--- config.mk ---
export PLATFORM = asap7
export DESIGN_NAME = reg_file_initiator
export DESIGN_NICKNAME = d
export VERILOG_FILES = /design/src/rtl/reg_ctrl_pkg.sv /design/src/rtl/reg_file_initiator.sv
export SDC_FILE = /design/constraint.sdc
export NUM_CORES = 1
export LEC_CHECK = 0
export BUFFER_PORTS_ARGS = -buffer_cell BUFx2_ASAP7_75t_R
export CAP_MARGIN = 20
export CORE_UTILIZATION = 45
export CORNER = BC
export CTS_CLUSTER_DIAMETER = 40
export DETAILED_ROUTE_END_ITERATION = 16
export GPL_TIMING_DRIVEN = 0
export PLACE_DENSITY = 0.79
export SLEW_MARGIN = 40
export SYNTH_ARGS = -nofsm -noshare
export SYNTH_HDL_FRONTEND = slang
export SYNTH_SLANG_ARGS = --single-unit
--- constraint.sdc ---
# times in ps, capacitances in fF
create_clock -name clk -period 790 [get_ports clk]
set_clock_uncertainty 5 [all_clocks]
set_input_delay 39.5 -clock clk [delete_from_list [all_inputs] [get_ports clk]]
set_output_delay 39.5 -clock clk [all_outputs]
set_load 3 [all_outputs]
--- src/rtl/reg_ctrl_pkg.sv ---
// Shared definitions for the register-file control path: default widths,
// command op-codes and the initiator FSM state encoding.
package reg_ctrl_pkg;

    localparam int DEF_DATA_W = 32;
    localparam int DEF_ADDR_W = 4;

    localparam logic [1:0] OP_READ  = 2'b00;
    localparam logic [1:0] OP_WRITE = 2'b01;
    localparam logic [1:0] OP_ADD   = 2'b10;
    localparam logic [1:0] OP_FILL  = 2'b11;

    typedef enum logic [2:0] {
        ST_IDLE     = 3'd0,
        ST_RD_ISSUE = 3'd1,
        ST_RD_WAIT  = 3'd2,
        ST_WR_ISSUE = 3'd3,
        ST_FILL     = 3'd4,
        ST_RSP      = 3'd5
    } state_e;

endpackage

--- src/rtl/reg_file_initiator.sv ---
// Single-command initiator for the register file's shared read/write port.
// Every register-file strobe and the response are computed one cycle ahead.
module reg_file_initiator
    import reg_ctrl_pkg::*;
#(
    parameter int DATA_W     = DEF_DATA_W,
    parameter int ADDR_W     = DEF_ADDR_W,
    parameter int RD_LATENCY = 1
) (
    input  logic              clk,
    input  logic              rst,
    input  logic              cmd_valid,
    output logic              cmd_ready,
    input  logic [1:0]        cmd_op,
    input  logic [ADDR_W-1:0] cmd_addr,
    input  logic [DATA_W-1:0] cmd_data,
    output logic              rsp_valid,
    input  logic              rsp_ready,
    output logic [DATA_W-1:0] rsp_data,
    output logic              rf_read_en,
    output logic              rf_write_en,
    output logic [ADDR_W-1:0] rf_addr,
    output logic [DATA_W-1:0] rf_write_data,
    input  logic [DATA_W-1:0] rf_read_data
);

    // One past the last address: FILL stops when its pointer reaches this.
    localparam logic [ADDR_W:0] FILL_END = {1'b1, {ADDR_W{1'b0}}};
    localparam logic [1:0]      WAIT_INIT = 2'(RD_LATENCY - 1);

    state_e            state_q, state_d;
    logic [1:0]        op_q, op_d;
    logic [ADDR_W-1:0] caddr_q, caddr_d;
    logic [DATA_W-1:0] cdata_q, cdata_d;
    logic [DATA_W-1:0] sum_q, sum_d;
    logic [1:0]        wait_q, wait_d;
    logic [ADDR_W:0]   fill_q, fill_d;
    logic              rsp_valid_q, rsp_valid_d;
    logic [DATA_W-1:0] rsp_data_q, rsp_data_d;
    logic              rd_en_q, rd_en_d;
    logic              wr_en_q, wr_en_d;
    logic [ADDR_W-1:0] addr_q, addr_d;
    logic [DATA_W-1:0] wdata_q, wdata_d;

    assign cmd_ready     = (state_q == ST_IDLE) && rst;
    assign rsp_valid     = rsp_valid_q;
    assign rsp_data      = rsp_data_q;
    assign rf_read_en    = rd_en_q;
    assign rf_write_en   = wr_en_q;
    assign rf_addr       = addr_q;
    assign rf_write_data = wdata_q;

    // Next-state and next-cycle strobe/response decode.
    always_comb begin
        state_d     = state_q;
        op_d        = op_q;
        caddr_d     = caddr_q;
        cdata_d     = cdata_q;
        sum_d       = sum_q;
        wait_d      = wait_q;
        fill_d      = fill_q;
        rsp_valid_d = rsp_valid_q;
        rsp_data_d  = rsp_data_q;
        rd_en_d     = 1'b0;
        wr_en_d     = 1'b0;
        addr_d      = '0;
        wdata_d     = '0;
        case (state_q)
            ST_IDLE: begin
                if (cmd_valid && cmd_ready) begin
                    op_d    = cmd_op;
                    caddr_d = cmd_addr;
                    cdata_d = cmd_data;
                    addr_d  = cmd_addr;
                    case (cmd_op)
                        OP_READ, OP_ADD: begin
                            state_d = ST_RD_ISSUE;
                            rd_en_d = 1'b1;
                        end
                        OP_WRITE: begin
                            state_d = ST_WR_ISSUE;
                            wr_en_d = 1'b1;
                            wdata_d = cmd_data;
                        end
                        default: begin
                            state_d = ST_FILL;
                            wr_en_d = 1'b1;
                            wdata_d = cmd_data;
                            fill_d  = {1'b0, cmd_addr} + {{ADDR_W{1'b0}}, 1'b1};
                        end
                    endcase
                end else begin
                    state_d = ST_IDLE;
                end
            end
            ST_RD_ISSUE: begin
                state_d = ST_RD_WAIT;
                wait_d  = WAIT_INIT;
            end
            ST_RD_WAIT: begin
                if (wait_q == 2'd0) begin
                    if (op_q == OP_ADD) begin
                        state_d = ST_WR_ISSUE;
                        wr_en_d = 1'b1;
                        addr_d  = caddr_q;
                        wdata_d = rf_read_data + cdata_q;
                        sum_d   = rf_read_data + cdata_q;
                    end else begin
                        state_d     = ST_RSP;
                        rsp_valid_d = 1'b1;
                        rsp_data_d  = rf_read_data;
                    end
                end else begin
                    wait_d = wait_q - 2'd1;
                end
            end
            ST_WR_ISSUE: begin
                state_d     = ST_RSP;
                rsp_valid_d = 1'b1;
                rsp_data_d  = (op_q == OP_ADD) ? sum_q : '0;
            end
            ST_FILL: begin
                if (fill_q == FILL_END) begin
                    state_d     = ST_RSP;
                    rsp_valid_d = 1'b1;
                    rsp_data_d  = DATA_W'(FILL_END - {1'b0, caddr_q});
                end else begin
                    wr_en_d = 1'b1;
                    addr_d  = fill_q[ADDR_W-1:0];
                    wdata_d = cdata_q;
                    fill_d  = fill_q + {{ADDR_W{1'b0}}, 1'b1};
                end
            end
            ST_RSP: begin
                if (rsp_ready) begin
                    state_d     = ST_IDLE;
                    rsp_valid_d = 1'b0;
                    rsp_data_d  = '0;
                end else begin
                    state_d = ST_RSP;
                end
            end
            default: begin
                state_d     = ST_IDLE;
                rsp_valid_d = 1'b0;
                rsp_data_d  = '0;
            end
        endcase
    end

    // State and output registers with synchronous active-low reset.
    always_ff @(posedge clk) begin
        if (!rst) begin
            state_q     <= ST_IDLE;
            op_q        <= 2'b00;
            caddr_q     <= '0;
            cdata_q     <= '0;
            sum_q       <= '0;
            wait_q      <= 2'd0;
            fill_q      <= '0;
            rsp_valid_q <= 1'b0;
            rsp_data_q  <= '0;
            rd_en_q     <= 1'b0;
            wr_en_q     <= 1'b0;
            addr_q      <= '0;
            wdata_q     <= '0;
        end else begin
            state_q     <= state_d;
            op_q        <= op_d;
            caddr_q     <= caddr_d;
            cdata_q     <= cdata_d;
            sum_q       <= sum_d;
            wait_q      <= wait_d;
            fill_q      <= fill_d;
            rsp_valid_q <= rsp_valid_d;
            rsp_data_q  <= rsp_data_d;
            rd_en_q     <= rd_en_d;
            wr_en_q     <= wr_en_d;
            addr_q      <= addr_d;
            wdata_q     <= wdata_d;
        end
    end

endmodule

# Word-level counts from Yosys, hierarchy flattened
# Cells that the tools add are included.
[word_totals]
ff_bits = 151
input_bits = 74
[classes]
addsub = 5
eq_ne = 17
mux = 42
bitwise = 1
reduce_logical = 17
[op_table]
columns = ["op", "count"]
rows = [
  ["$mux 32", 10],
  ["$pmux 32 s5", 1],
  ["$pmux 32 s3", 1],
  ["$add 32x32->32", 1],
  ["$pmux 3 s6", 1],
  ["$mux 4", 4],
  ["$mux 3", 5],
  ["$mux 5", 3],
  ["$ne 2x2->1 const B", 7],
  ["$pmux 4 s3", 1],
  ["$mux 1", 10],
  ["$pmux 5 s2", 1],
  ["$eq 3x2->1 const B", 2],
  ["$eq 3x3->1 const B", 2],
  ["$pmux 3 s2", 1],
  ["$reduce_and 2->1", 3],
  ["$reduce_and 3->1", 2],
  ["$sub 5x4->6 const A", 1],
  ["$add 4x1->5 const B", 1],
  ["$add 5x1->5 const B", 1],
  ["$eq 5x5->1 const B", 1],
  ["$pmux 1 s5", 1],
  ["$reduce_and 5->1", 1],
  ["$eq 2x2->1 const B", 2],
  ["15 further kinds", 19],
]

# Longest topological paths before layout
# Gate-level depths: netlist of run 1.
[logic_depth]
word_depth = 5
depth_mapped = 12
depth_no_buf = 12

# Least setup slack after synthesis of run 1
# OpenSTA, ideal clock, no wires.
[synth_timing]
kind = "register to register"
from = "register cdata_q[0]"
to = "register sum_q[22]"
setup_ps = 15.1
arrival_ps = 261.4
required_time_ps = 769.9
slack_ps = 508.6
path_stages_with_launch = 13
n_path_buf = 0
cell_sequence = "DFFHQNx1 > INVx1 > AND2x2 > FAx1 > INVx1 > MAJx2 > AO221x1 > AND4x1 > OA211x2 > AO21x2 > XOR2x2 > AND2x2 > OA21x2"
[synth_via]
elab_chain_cells = 1
[synth_rtl]
columns = ["item", "line_no", "rtl"]
rows = [
  ["start, declared", "reg_file_initiator.sv:34", "logic [DATA_W-1:0] cdata_q, cdata_d;"],
  ["start signal, assigned", "reg_file_initiator.sv:171", "cdata_q <= cdata_d;"],
  ["$add 32x32->32", "reg_file_initiator.sv:107", "sum_d = rf_read_data + cdata_q;"],
  ["end signal, assigned", "reg_file_initiator.sv:172", "sum_q <= sum_d;"],
  ["end, declared", "reg_file_initiator.sv:35", "logic [DATA_W-1:0] sum_q, sum_d;"],
]
# No other way between the ends.
# A chain may end at the register's enable or synchronous reset.

# Worst setup path in the final report of run 1
[layout_timing]
from = "register cdata_q[0]"
to = "register wdata_q[24] (netlist: rf_write_data[24])"
[layout_via]
elab_chain_cells = 4
[layout_rtl]
columns = ["item", "line_no", "rtl"]
rows = [
  ["$add 32x32->32", "reg_file_initiator.sv:106", "wdata_d = rf_read_data + cdata_q;"],
  ["$mux 32", "reg_file_initiator.sv:102", "if (op_q == OP_ADD) begin"],
  ["$mux 32", "reg_file_initiator.sv:101", "if (wait_q == 2'd0) begin"],
  ["$pmux 32 s3", "reg_file_initiator.sv:68", "case (state_q)"],
  ["end signal, assigned", "reg_file_initiator.sv:180", "wdata_q <= wdata_d;"],
  ["end, declared", "reg_file_initiator.sv:43", "logic [DATA_W-1:0] wdata_q, wdata_d;"],
]
# No other way between the ends.

==> results of run 1 <==
## worst min-delay path by stage
| stage | startpoint | to | slack, ps | cells past startpoint |
|---|---|---|---|---|
| floorplan | op_q[0] | op_q[0] | 33 | 1 |
| global placement | op_q[0] | op_q[0] | 34 | 1 |
| detailed placement | op_q[0] | op_q[0] | 35 | 1 |
| CTS | cmd_data[28] | rf_write_data[28] | 0.06 | 3 |
| global route | cmd_data[30] | rf_write_data[30] | 0.3 | 3 |
| finish | cmd_data[21] | rf_write_data[21] | 2 | 3 |
## power by group
| group | leakage, nW | internal [W] | switching [W] | total, W |
|---|---|---|---|---|
| registers | 24.7 | 0.000396 | 0.0000307 | 0.000427 |
| clock network | 5.89 | 0.000210 | 0.000124 | 0.000334 |
| logic | 80.8 | 0.000391 | 0.000407 | 0.000798 |
| total | 111 | 0.000998 | 0.000561 | 0.00156 |
## placed cells by master, fill, tap and decap left out, types with 6 or more instances in the layout
master and instances:
AND4x1_ASAP7_75t_R 21, NAND2x1_ASAP7_75t_R 36, BUFx2_ASAP7_75t_R 244, OAI21x1_ASAP7_75t_R 15
AO21x1_ASAP7_75t_R 58, OA211x2_ASAP7_75t_R 75, AO22x1_ASAP7_75t_R 7, XOR2x2_ASAP7_75t_R 11
AO32x1_ASAP7_75t_R 33, DFFHQNx1_ASAP7_75t_R 151, AOI21x1_ASAP7_75t_R 12, INVx1_ASAP7_75t_R 166
BUFx12_ASAP7_75t_R 6, OA21x2_ASAP7_75t_R 64, MAJx2_ASAP7_75t_R 19, XNOR2x2_ASAP7_75t_R 44
OR2x2_ASAP7_75t_R 31, BUFx10_ASAP7_75t_R 16, AND2x2_ASAP7_75t_R 91, BUFx3_ASAP7_75t_R 9
AND3x1_ASAP7_75t_R 62, NOR2x1_ASAP7_75t_R 21, OR3x1_ASAP7_75t_R 33, AO221x1_ASAP7_75t_R 38
## layer usage
metal,wire [µm],vias up,share of wire [%],global-route usage (%)
M7,0,-,0,0
M6,0,0,0,0
M5,137,0,3.7,3.33
M4,545,114,15,3.84
M3,1710,957,46,23.0
M2,1310,6144,35,27.5
M1,-,4274,-,-
## critical path: stages, from the launching register on
cell and delay, ps:
DFFHQNx1_ASAP7_75t_R 41, INVx1_ASAP7_75t_R 14, AND2x2_ASAP7_75t_R 20, FAx1_ASAP7_75t_R 22
INVx1_ASAP7_75t_R 12, MAJx2_ASAP7_75t_R 23, MAJx2_ASAP7_75t_R 22, AO21x1_ASAP7_75t_R 26
AOI21x1_ASAP7_75t_R 19, OA31x2_ASAP7_75t_R 27, OA21x2_ASAP7_75t_R 23, AND4x1_ASAP7_75t_R 23
OR3x1_ASAP7_75t_R 15
## registers in the layout (all words and copies together), names as in the netlist
| signal | flops |
|---|---|
| rf_addr | 4 |
| rf_read_en | 1 |
| wait_q | 2 |
| fill_q | 5 |
| op_q | 2 |
| caddr_q | 4 |
| state_q | 3 |
| cdata_q | 32 |
| rsp_data | 32 |
| rf_write_en | 1 |
| rf_write_data | 32 |
| rsp_valid | 1 |
| sum_q | 32 |
## stage by stage
| stage | instances | setup slack [ps] | power, W | hold slack (ps) | cell area (µm²) |
|---|---|---|---|---|---|
| 5_1_grt | 1450 | 479 | 0.00159 | 0.345 | 159 |
| 3_5_place_dp | 1373 | 488 | 0.00122 | 34.5 | 149 |
| 4_1_cts | 1445 | 490 | 0.00155 | 0.0566 | 158 |
| 6_report | 1450 | 485 | 0.00156 | 1.83 | 159 |
| 2_1_floorplan | 1102 | 509 | 0.00109 | 33.0 | 135 |
| 3_3_place_gp | 1373 | 490 | 0.00121 | 34.4 | 149 |
## kinds of logic (layout without fill, tap and decap cells)
group | Yosys count | count (layout)
simple gates | 313 | 313
xor+xnor | 59 | 59
fa+ha+maj | 20 | 20
buf+inv | 231 | 453
flops | 151 | 151
compound gates | 328 | 328
## synth_stat cells (2+ instances only)
library cell,n
INVx1_ASAP7_75t_R,166
AOI221x1_ASAP7_75t_R,2
OA31x2_ASAP7_75t_R,2
OR3x2_ASAP7_75t_R,3
OA21x2_ASAP7_75t_R,64
AO21x2_ASAP7_75t_R,2
AO221x1_ASAP7_75t_R,38
OR4x1_ASAP7_75t_R,5
AO222x2_ASAP7_75t_R,5
AO21x1_ASAP7_75t_R,58
OA222x2_ASAP7_75t_R,3
AND4x1_ASAP7_75t_R,21
AOI21x1_ASAP7_75t_R,12
OAI21x1_ASAP7_75t_R,15
NAND2x1_ASAP7_75t_R,36
OA211x2_ASAP7_75t_R,75
OR3x1_ASAP7_75t_R,33
BUFx2_ASAP7_75t_R,53
AND5x1_ASAP7_75t_R,2
OA22x2_ASAP7_75t_R,3
XNOR2x2_ASAP7_75t_R,44
AO22x1_ASAP7_75t_R,7
MAJx2_ASAP7_75t_R,19
AO32x1_ASAP7_75t_R,33
BUFx3_ASAP7_75t_R,9
DFFHQNx1_ASAP7_75t_R,151
AO211x2_ASAP7_75t_R,5
INVx2_ASAP7_75t_R,3
AND2x2_ASAP7_75t_R,91
NAND3x1_ASAP7_75t_R,3
AND3x1_ASAP7_75t_R,62
OR2x2_ASAP7_75t_R,31
NOR2x1_ASAP7_75t_R,21
XOR2x2_ASAP7_75t_R,11
XNOR2x1_ASAP7_75t_R,3
## repair_timing
action | in CTS | in global routing
hold buffers | 40 | 5
hold endpoints to repair | 24 | 5
gates resized for setup | 0 | 0
## cell type report
cell class              instances  area, µm²  share of cell area [%]
clock inverters                 6      0.496                   0.312
flip-flops and latches        151       44.0                    27.7
plain buffers                  62       4.65                    2.93
clock buffers                  26       5.72                    3.60
multi-input cells             720       79.0                    49.7
well taps                     126       3.67                    2.31
repair buffers                190       13.9                    8.72
inverters                     169       7.44                    4.68
==> reports/results.txt, run 1 <==
Counting every net in the synthesized netlist gives 1177. The post-synthesis to final-layout area growth was 17.6%. The fraction of the mapped netlist area in compound gates works out to 28.5%. The total grt overflow was 0. The initialized floorplan defines 63 standard-cell rows. The routed layout has 11.5k vias. The critical path starts at cdata_q[0]. The fraction of final layout cells with drive strength greater than 1 was 49.2%; the total routing resource utilization after global routing was 11.8%. The first global-routing pass estimated 5.42 mm of wire.

The clock tree synthesis step divided the H-tree into 4 levels. In this run the remaining antenna-violating nets after routing total 0. The end-of-flow core utilization was 54.0%. The worst register-to-register path has a setup slack of 485 ps.

The worst register-to-register path ends at rf_write_data[24]. The number of slew-limit violations in the final report came out at 0. Entering global routing, the biggest net connects 17 pins. The latest clock arrival within the worst-skew pair was 68 ps. The final routed DRC violation total was 0; the logic depth of the worst register-to-register path was 12. For the number of different library cells in the post-synthesis netlist, the log shows 46. The number of warning messages in the yosys log came out at 1. The classification of the worst-slack hold path was in -> reg.

The tools report the critical path launch point type as a flip-flop. The worst register-to-register path begins at cdata_q[0]. The initial detailed-routing violation count is 425, and the number of storage elements in the synthesis netlist is 151. The power per unit of standard cell area is 9810 mW/mm². The worst path in the final design needs a cycle of 305 ps, including I/O delays and setup.

Max-cap violations in this run came to 0. The worst-case clock buffer depth is 2. After synthesis, the largest family of logic cells by area is compound AO/OA/AOI/OAI gates. The synthesized netlist devotes 20.9% of its cell area to simple gates. Class of the most critical setup path: reg -> reg. The adder-cell share of the synthesized area is 2.00%. In the post-synthesis netlist, the biggest area contributors are DFFHQNx1_ASAP7_75t_R (33%), OA211x2_ASAP7_75t_R (6.5%), AND2x2_ASAP7_75t_R (5.9%), INVx1_ASAP7_75t_R (5.4%), XNOR2x2_ASAP7_75t_R (5.2%).

The hold violation count in the final report came out at 0. The total number of clock tree sinks is 151, and the total setup violations reported at the end of the flow is 0. The maximum fanout along the worst path was 4; the worst-margin pin slew was 61.9 ps. The die area was 374 µm²; the diode insertion count for antenna repair was 0. The relative slew slack was 80.6%; the data required time at the worst endpoint was 839 ps.

Setup repair after global routing left no endpoint under its margin. The register area share after synthesis is 32.6%. For this configuration, the core starts out at a cell density of 46.0%. The run finished with clean final reports. The placeable core region was 294 µm²; the total leakage power was 111 nW.

The via count of the first global-routing pass is 10.1k. The synthesized area is 135 µm². The run gives 3.69 mm as the wire length reported by the detailed router. Counting every instance in the synthesized netlist gives 1102. TritonCTS built the clock tree.

The via-per-instance ratio came out at 7.92. IR analysis of the VDD net gives a maximum drop of 2.36 mV. The number of buffers added by the clock tree synthesis step is 17. During I/O placement, the number of pins put on the boundary was 146.

At the end of the flow, the number of nets in the layout was 1386. For the number of inserted filler cells in the final layout, the log shows 1511. The clock transition at the registers of the reported paths was 13 ps; the area share of xor/xnor cells in the synthesized design was 7.05%. The congestion estimate from routability-driven global placement came to 0.614.

Summed over all nets, the half-perimeter wirelength after detailed placement is 2.77 mm. For this run, asynchronously set or reset flops after synthesis account for 0%. Each instance of the synthesized netlist takes up on average 0.123 µm².

The most used flip-flop cell after synthesis is DFFHQNx1_ASAP7_75t_R. In this run the tool buffered the top-level ports with 145 buffer cells. The worst path uses 38.7% of the clock period.

After detailed routing, the average wire length per cell comes to 2.55 µm. The cell chosen for the clock root was BUFx4_ASAP7_75t_R. The data arrival time of the critical path was 354 ps; the horizontal die dimension was 19.3 µm.

The capturing element type of the critical path is a flip-flop. The area share of the largest cell type after synthesis is 32.6%, and the chip height is 19.3 µm. Post-CTS timing repair inserted 0 buffers for setup. Setup total negative slack on the finished layout was measured at 0 ps. In this run the worst setup path terminates at rf_write_data[24]. The run gives 3270 MHz as the fmax.

For this run, the detailed router's first-pass iteration total came to 4. Of all cell types, the one taking the most synthesized area is DFFHQNx1_ASAP7_75t_R.
Power figures use the tool's default switching activity.
==> inputs of run 2 (changes only) <==
==> constraint.sdc (replaced) <==
# times in ps, capacitances in fF
create_clock -name clk -period 282 [get_ports clk]
set_clock_uncertainty 5 [all_clocks]
set_input_delay 14.1 -clock clk [delete_from_list [all_inputs] [get_ports clk]]
set_output_delay 14.1 -clock clk [all_outputs]
set_load 3 [all_outputs]
==> reports/results.txt, run 2 (synthesized netlist as in run 1, its figures left out) <==
The run gives -19.7 ps (-507 ps) as the worst setup slack after placement. The clock period minus final worst setup slack came out at 284 ps (-21.8 ps). The tools report the critical path launch point type as a flip-flop. For the final routed DRC violation total, the log shows 0 (unchanged). The total instance count after detailed placement came out at 1373 (unchanged). For the register area, the log shows 44.0 µm² (unchanged).

The tools report the diode insertion count for antenna repair as 0 (unchanged). The number of top-level pins is 146 (unchanged). The tools report the first-pass detailed-route iteration total as 4 (unchanged). The number of nets in the final layout is 1529 (+10%), and the total setup violations reported at the end of the flow is 2 (+2). Dominant delay contributor by cell family on the critical path: compound AO/OA/AOI/OAI gates. The run gives 119 nW (+6.9%) as the total leakage power.

Setup repair after global routing could not meet its margin everywhere. The pin count of the biggest net entering global routing is 17 (unchanged), and the data required time at the worst endpoint is 329 ps (-510 ps). Maximum fanout along the worst path: 5 (+1). The power per unit of standard cell area was 26400 mW/mm² (+170%); the die area was 374 µm² (unchanged). The effective utilization at floorplan was 46.0% (unchanged). The wire length of the first global-routing pass is 5.62 mm (+3.8%). The critical path in this run is classified as reg -> reg. The tools report the number of violations of the max-capacitance limit as 0 (unchanged).

Peak ir drop on the vdd network: 6.83 mV (+190%). Worst-margin pin slew: 61.9 ps (-0.0474 ps). Chip height: 19.3 µm (unchanged).

Total half-perimeter wirelength after legalization and detailed placement: 2.77 mm (unchanged). The tools report the startpoint of the worst register-to-register path as cdata_q[0]. The relative slew slack came out at 80.7% (about the same).

The run gives 2 (unchanged) as the worst-case clock buffer depth. The layer with the highest usage after global routing is M2. The data arrival time of the critical path was 330 ps (-23 ps). The number of slew-limit violations in the final report was 0 (unchanged). The run finished, with violations left. The largest stage delay on the critical path was 41 ps (about the same). Among all stages on the critical path, the largest delay is contributed by DFFHQNx1_ASAP7_75t_R.

The routing usage on M4 came out at 3.87% (+0.032 points). The most common cell after layout, fill and taps aside was BUFx2_ASAP7_75t_R. The logs give 391 (-8.0%) for the initial detailed-routing violation count and 69 ps (about the same) for the latest clock arrival within the worst-skew pair.

The M3 global-route usage was 24.5% (+1.5 points); the wire length reported by the detailed router was 3.81 mm (+3.2%). The logs give 12.1% (+0.35 points) for the total routing resource utilization after global routing and -1.61 ps (-486 ps) for the worst setup margin. The clock transition at the registers of the reported paths works out to 14 ps (about the same). The tools report the total negative slack for setup checks as -2.09 ps (-2.09 ps). The logs give 79.2 µm² (+0.20%) for the area occupied by multi-input gates and 151 (unchanged) for the total number of clock tree sinks.

The tightest min-delay check is of the in -> reg type. The horizontal die dimension was 19.3 µm (unchanged); the number of buffers added by the clock tree synthesis step was 17 (unchanged). The quantity of I/O buffers inserted on ports came out at 145 (unchanged). CTS placed an instance of BUFx4_ASAP7_75t_R at the clock tree root. The most numerous cell type found on the critical path is AND4x1_ASAP7_75t_R. The signal on the critical path passes through INVx2 -> AND2x4 -> FAx1 -> INVx1 -> MAJx2 -> AO221x1 -> AND4x1 -> OA211x2 -> AO21x2 -> AO21x1 -> AND4x1 -> OR3x1. The logs give 27.9% (+0.34 points) for the M2 track demand over resource and 1593 (+9.9%) for the non-filler instance count after layout. Hold violation count in the final report: 1 (+1).

The final weighted congestion in routability-driven placement was 0.614 (unchanged); the buffering stage count on the worst path with inverters included was 2 (unchanged). Number of levels in the clock H-tree: 4 (unchanged). Via count of the first global-routing pass: 10.8k (+6.3%). The source of the critical timing path is cdata_q[0]. The final total power came out at 0.00448 W (+190%). The checks that failed: hold timing, setup timing. The routed wirelength normalized by instance count was 2.39 µm (-6.1%). The fraction of final layout cells with drive strength greater than 1 was 54.5% (+5.2 points). Via count: 12.1k (+5.6%).

The run gives -0.226 ps (-2.06 ps) as the worst-case hold slack. For the placeable core region, the log shows 294 µm² (unchanged). The logs give 1473 (-2.5%) for the number of inserted filler cells in the final layout and 3530 MHz (+7.7%) for the fmax. The tools report the site row count as 63 (unchanged). Final antenna-violating net count: 0 (unchanged).

The hold path startpoint is rf_read_data[21]. The tools report the total grt overflow as 0 (unchanged). The via-per-instance ratio is 7.62 (-3.9%). Capturing element type of the critical path: a flip-flop. The fraction of the cycle the final worst path needs came out at 101% (+62 points). The area growth from synthesis to layout is 25.6%.

TritonCTS built the clock tree. The top cell types in the final layout, fill and taps aside, are BUFx2_ASAP7_75t_R (374), INVx1_ASAP7_75t_R (165), DFFHQNx1_ASAP7_75t_R (151), AND2x2_ASAP7_75t_R (89), OA211x2_ASAP7_75t_R (75).
[run 2: changes by cell type in the layout (fill, tap and decap cells not counted)]
cell                before  now
AND3x2_ASAP7_75t_R       1    2
INVx1_ASAP7_75t_R      166  165
AO22x2_ASAP7_75t_R       0    1
AND2x4_ASAP7_75t_R       0    2
AND3x1_ASAP7_75t_R      62   61
AO21x2_ASAP7_75t_R       2    3
AO21x1_ASAP7_75t_R      58   57
INVx2_ASAP7_75t_R        3    4
BUFx2_ASAP7_75t_R      244  374
AO22x1_ASAP7_75t_R       7    6
BUFx3_ASAP7_75t_R        9   22
AND2x2_ASAP7_75t_R      91   89
[run 2: through the flow]
| stage | cell area (µm²) | utilization [%] |
|---|---|---|
| floorplan | 135 | - |
| global placement | 149 | 50.8 |
| detailed placement | 149 | 50.8 |
| CTS | 168 | 57.0 |
| global route | 170 | 57.7 |
| finish | 170 | 57.7 |
[run 2: repair_timing]
action | CTS | global route
resized for setup | 2 | 5
pin swaps | 9 | 13
endpoints found under the hold margin | 109 | 20
hold buffers | 156 | 20
endpoints found under the setup margin | 13 | 21
setup buffers | 7 | 5
[run 2: worst register-to-register path, delay by kind of cell (launching register included)]
kind,cells,stage delay (ps)
AOI/OAI and AO/OA,4,88
and+or+nand+nor,4,79
DFF,1,41
adders and majority gates,2,36
buffers and inverters,2,22
[run 2: layout make-up]
cell class                      instances  area share (%)
Multi-Input combinational cell        720            46.7
Buffer                                 62            2.75
Inverter                              169            4.39
Clock inverter                          6           0.292
Sequential cell                       151            26.0
Clock buffer                           26            3.37
Tap cell                              126            2.17
Timing Repair Buffer                  333            14.4
[run 2: routing by layer]
layer  part of all wire [%]  wire [µm]
M3                       48       1810
M6                    0.079          3
M2                       35       1340
M7                        0          0
M4                       14        550
M5                      2.9        112
[run 2: worst paths after layout]
check                                         end  slack [ps]  cells after the start
worst max-delay path            rf_write_data[26]          -2                     12
worst min-delay path                 rsp_data[21]        -0.2                      4
worst max register to register  rf_write_data[26]          -2                     12
worst min register to register            op_q[0]          35                      1
[run 2: power breakdown]
group | leakage, nW | switching (W) | internal (W)
Clock | 5.89 | 0.000347 | 0.000590
Combinational | 88.4 | 0.00117 | 0.00117
Sequential | 24.7 | 0.0000863 | 0.00111
Total | 119 | 0.00160 | 0.00287
==> inputs of run 3 (changes only) <==
--- a/config.mk
+++ b/config.mk
@@ -12,7 +12,7 @@
 export CTS_CLUSTER_DIAMETER = 40
 export DETAILED_ROUTE_END_ITERATION = 16
 export GPL_TIMING_DRIVEN = 0
-export PLACE_DENSITY = 0.79
+export PLACE_DENSITY_LB_ADDON = 0.12
 export SLEW_MARGIN = 40
 export SYNTH_ARGS = -nofsm -noshare
 export SYNTH_HDL_FRONTEND = slang
==> reports/results.txt, run 3 (synthesized netlist as in run 1, its figures left out) <==
The worst setup margin was -4.56 ps (-2.95 ps). The logs give 2.07 ps (+2.30 ps) for the worst-case hold slack and 1592 (-0.063%) for the non-filler instance count after layout. The run gives 2 (unchanged) as the total setup violations reported at the end of the flow. The number of violations of the max-capacitance limit was 0 (unchanged). The run gives 5.70 mm (+1.4%) as the wire length of the first global-routing pass. The site row count is 63 (unchanged). The final weighted congestion in routability-driven placement was 0.593 (-3.4%); the via count was 11.9k (-2.1%).

The total instance count after detailed placement is 1373 (unchanged), and the number of buffers added by the clock tree synthesis step is 17 (unchanged). The number of slew-limit violations in the final report was 0 (unchanged). For the initial detailed-routing violation count, the log shows 287 (-27%). The post-synthesis to final-layout area growth was 25.7%. The tools report the die area as 374 µm² (unchanged). The logs give 65 ps (-3 ps) for the latest clock arrival within the worst-skew pair and 335 ps (+5 ps) for the data arrival time of the critical path. The signal on the critical path passes through INVx2 -> AND2x4 -> FAx1 -> INVx1 -> MAJx2 -> MAJx2 -> AO21x2 -> AOI21x1 -> OA31x2 -> OA21x2 -> AND4x1 -> OR3x1.

The tools report the worst-case clock buffer depth as 2 (unchanged). Capturing element type of the critical path: a flip-flop. The number of top-level pins is 146 (unchanged), and the quantity of I/O buffers inserted on ports is 145 (unchanged).

The number of levels in the clock H-tree is 4 (unchanged), and the hold violation count in the final report is 0 (-1). The maximum fanout along the worst path works out to 4 (-1). The run gives 1528 (-0.065%) as the number of nets in the final layout.

Counting stages on the worst path, the most repeated cell is MAJx2_ASAP7_75t_R. The via-per-instance ratio works out to 7.46 (-2.0%). In this run the critical register-to-register path is launched from cdata_q[0].

The total number of clock tree sinks is 151 (unchanged). TritonCTS built the clock tree. The tools report the effective utilization at floorplan as 46.0% (unchanged). The worst setup path is launched from a flip-flop. The routed wirelength normalized by instance count was 2.41 µm (+0.64%); the peak ir drop on the vdd network was 9.65 mV (+41%). The worst-margin pin slew is 67.8 ps (+5.93 ps), and the total half-perimeter wirelength after legalization and detailed placement is 2.82 mm (+1.7%). The tools report the total routing resource utilization after global routing as 12.4% (+0.24 points). The most common cell after layout, fill and taps aside is BUFx2_ASAP7_75t_R. The logs give 10.7k (-0.13%) for the via count of the first global-routing pass and 0 (unchanged) for the final antenna-violating net count.

Setup repair after global routing could not meet its margin everywhere. The horizontal die dimension was 19.3 µm (unchanged). The tools report the hold path startpoint as rf_read_data[21].

The critical path starts at cdata_q[0]. The class of the most critical setup path was reg -> reg. The largest stage delay on the critical path works out to 42 ps (about the same). The largest individual stage delay along the critical path comes from the cell DFFHQNx1_ASAP7_75t_R. Fmax: 3490 MHz (-1.0%). Cell chosen for the clock root: BUFx4_ASAP7_75t_R. For the wire length reported by the detailed router, the log shows 3.83 mm (+0.58%).

In the layout the commonest cells are BUFx2_ASAP7_75t_R (372), INVx1_ASAP7_75t_R (165), DFFHQNx1_ASAP7_75t_R (151), AND2x2_ASAP7_75t_R (88), OA211x2_ASAP7_75t_R (75). The total grt overflow is 0 (unchanged), and the worst hold path cell count is 4 (unchanged). The logic depth of the worst register-to-register path is 12 (unchanged), and the relative slew slack is 78.8% (-1.9 points).

The fraction of final layout cells with drive strength greater than 1 is 54.5% (about the same). The chip height is 19.3 µm (unchanged), and the fraction of the cycle the final worst path needs is 102% (+1.0 points). The placeable core region was 294 µm² (unchanged); the clock period minus final worst setup slack was 287 ps (+2.95 ps). Final routed DRC violation total: 0 (unchanged). For the data required time at the worst endpoint, the log shows 331 ps (+2 ps). The checks that failed: setup timing.

The pin count of the biggest net entering global routing is 17 (unchanged), and the clock transition at the registers of the reported paths is 18 ps (+4 ps). The end-of-flow core utilization was 57.8% (+0.089 points). The run finished, with violations left. The total leakage power was 119 nW (+0.37%); the power per unit of standard cell area was 26600 mW/mm² (+0.61%).

The first-pass detailed-route iteration total is 4 (unchanged). The tools report the diode insertion count for antenna repair as 0 (unchanged). The min-delay analysis places its worst path in the category in -> reg.
run 3: cell count changes in the layout (fill, tap and decap cells not counted), moves of 2 or more:
cell                delta
INVx6_ASAP7_75t_R      +2
BUFx24_ASAP7_75t_R     +3
BUFx12_ASAP7_75t_R     -6
BUFx2_ASAP7_75t_R      -2
run 3: area by class of cell:
cell class / count / area [µm²]
buffer: 62 / 4.67
clock buffer: 23 / 5.67
clock inverter: 9 / 0.802
fill: 1656 / 124
inverter: 169 / 7.45
multi-input combinational: 720 / 79.2
sequential: 151 / 44.0
tap: 126 / 3.67
timing repair buffer: 332 / 24.4
run 3: where the power goes:
group	internal (W)	switching [W]
registers	0.00111	0.0000864
clock network	0.000599	0.000367
logic	0.00118	0.00117
total	0.00289	0.00163
run 3: worst paths after layout:
kind / endpoint / slack (ps)
setup / recovery: rf_write_data[24] / -5
hold / removal: rsp_data[21] / 2
setup reg to reg: rf_write_data[24] / -5
hold reg to reg: op_q[0] / 35
run 3: worst max-delay path, delay by kind of cell (launching register included):
kind,cells,cell delay (ps)
AOI/OAI and AO/OA,4,89
adders and majority gates,3,64
and+or+nand+nor,3,53
DFF,1,42
buffers and inverters,2,19
run 3: what timing repair did:
| action | in CTS | in global routing |
|---|---|---|
| hold buffers | 170 | 5 |
| endpoints found under the setup margin | 18 | 38 |
| setup buffers | 7 | 5 |
| endpoints found under the hold margin | 109 | 5 |
| resized for setup | 5 | 4 |
| pin swaps | 22 | 13 |
run 3: per-stage QoR:
step	TNS (ps)	cell area, µm²	total power (W)	setup WS (ps)
6_report	-5.89	170	0.00451	-4.56
5_1_grt	-38.3	170	0.00462	-7.79
4_1_cts	-20.8	169	0.00448	-5.53
3_5_place_dp	-214	149	0.00342	-21.0
3_3_place_gp	-198	149	0.00342	-20.5
2_1_floorplan	0	135	0.00304	0.554
run 3: routing by layer:
metal | GRT usage [%] | up-vias | wire [µm] | share of wire, %
M3 | 24.9 | 827 | 1820 | 47
M5 | 2.29 | 3 | 90 | 2.3
M4 | 2.77 | 104 | 398 | 10
M2 | 30.2 | 6392 | 1520 | 40
M7 | 0 | - | 0 | 0
M1 | - | 4558 | - | -
M6 | 0 | 0 | 4 | 0.10
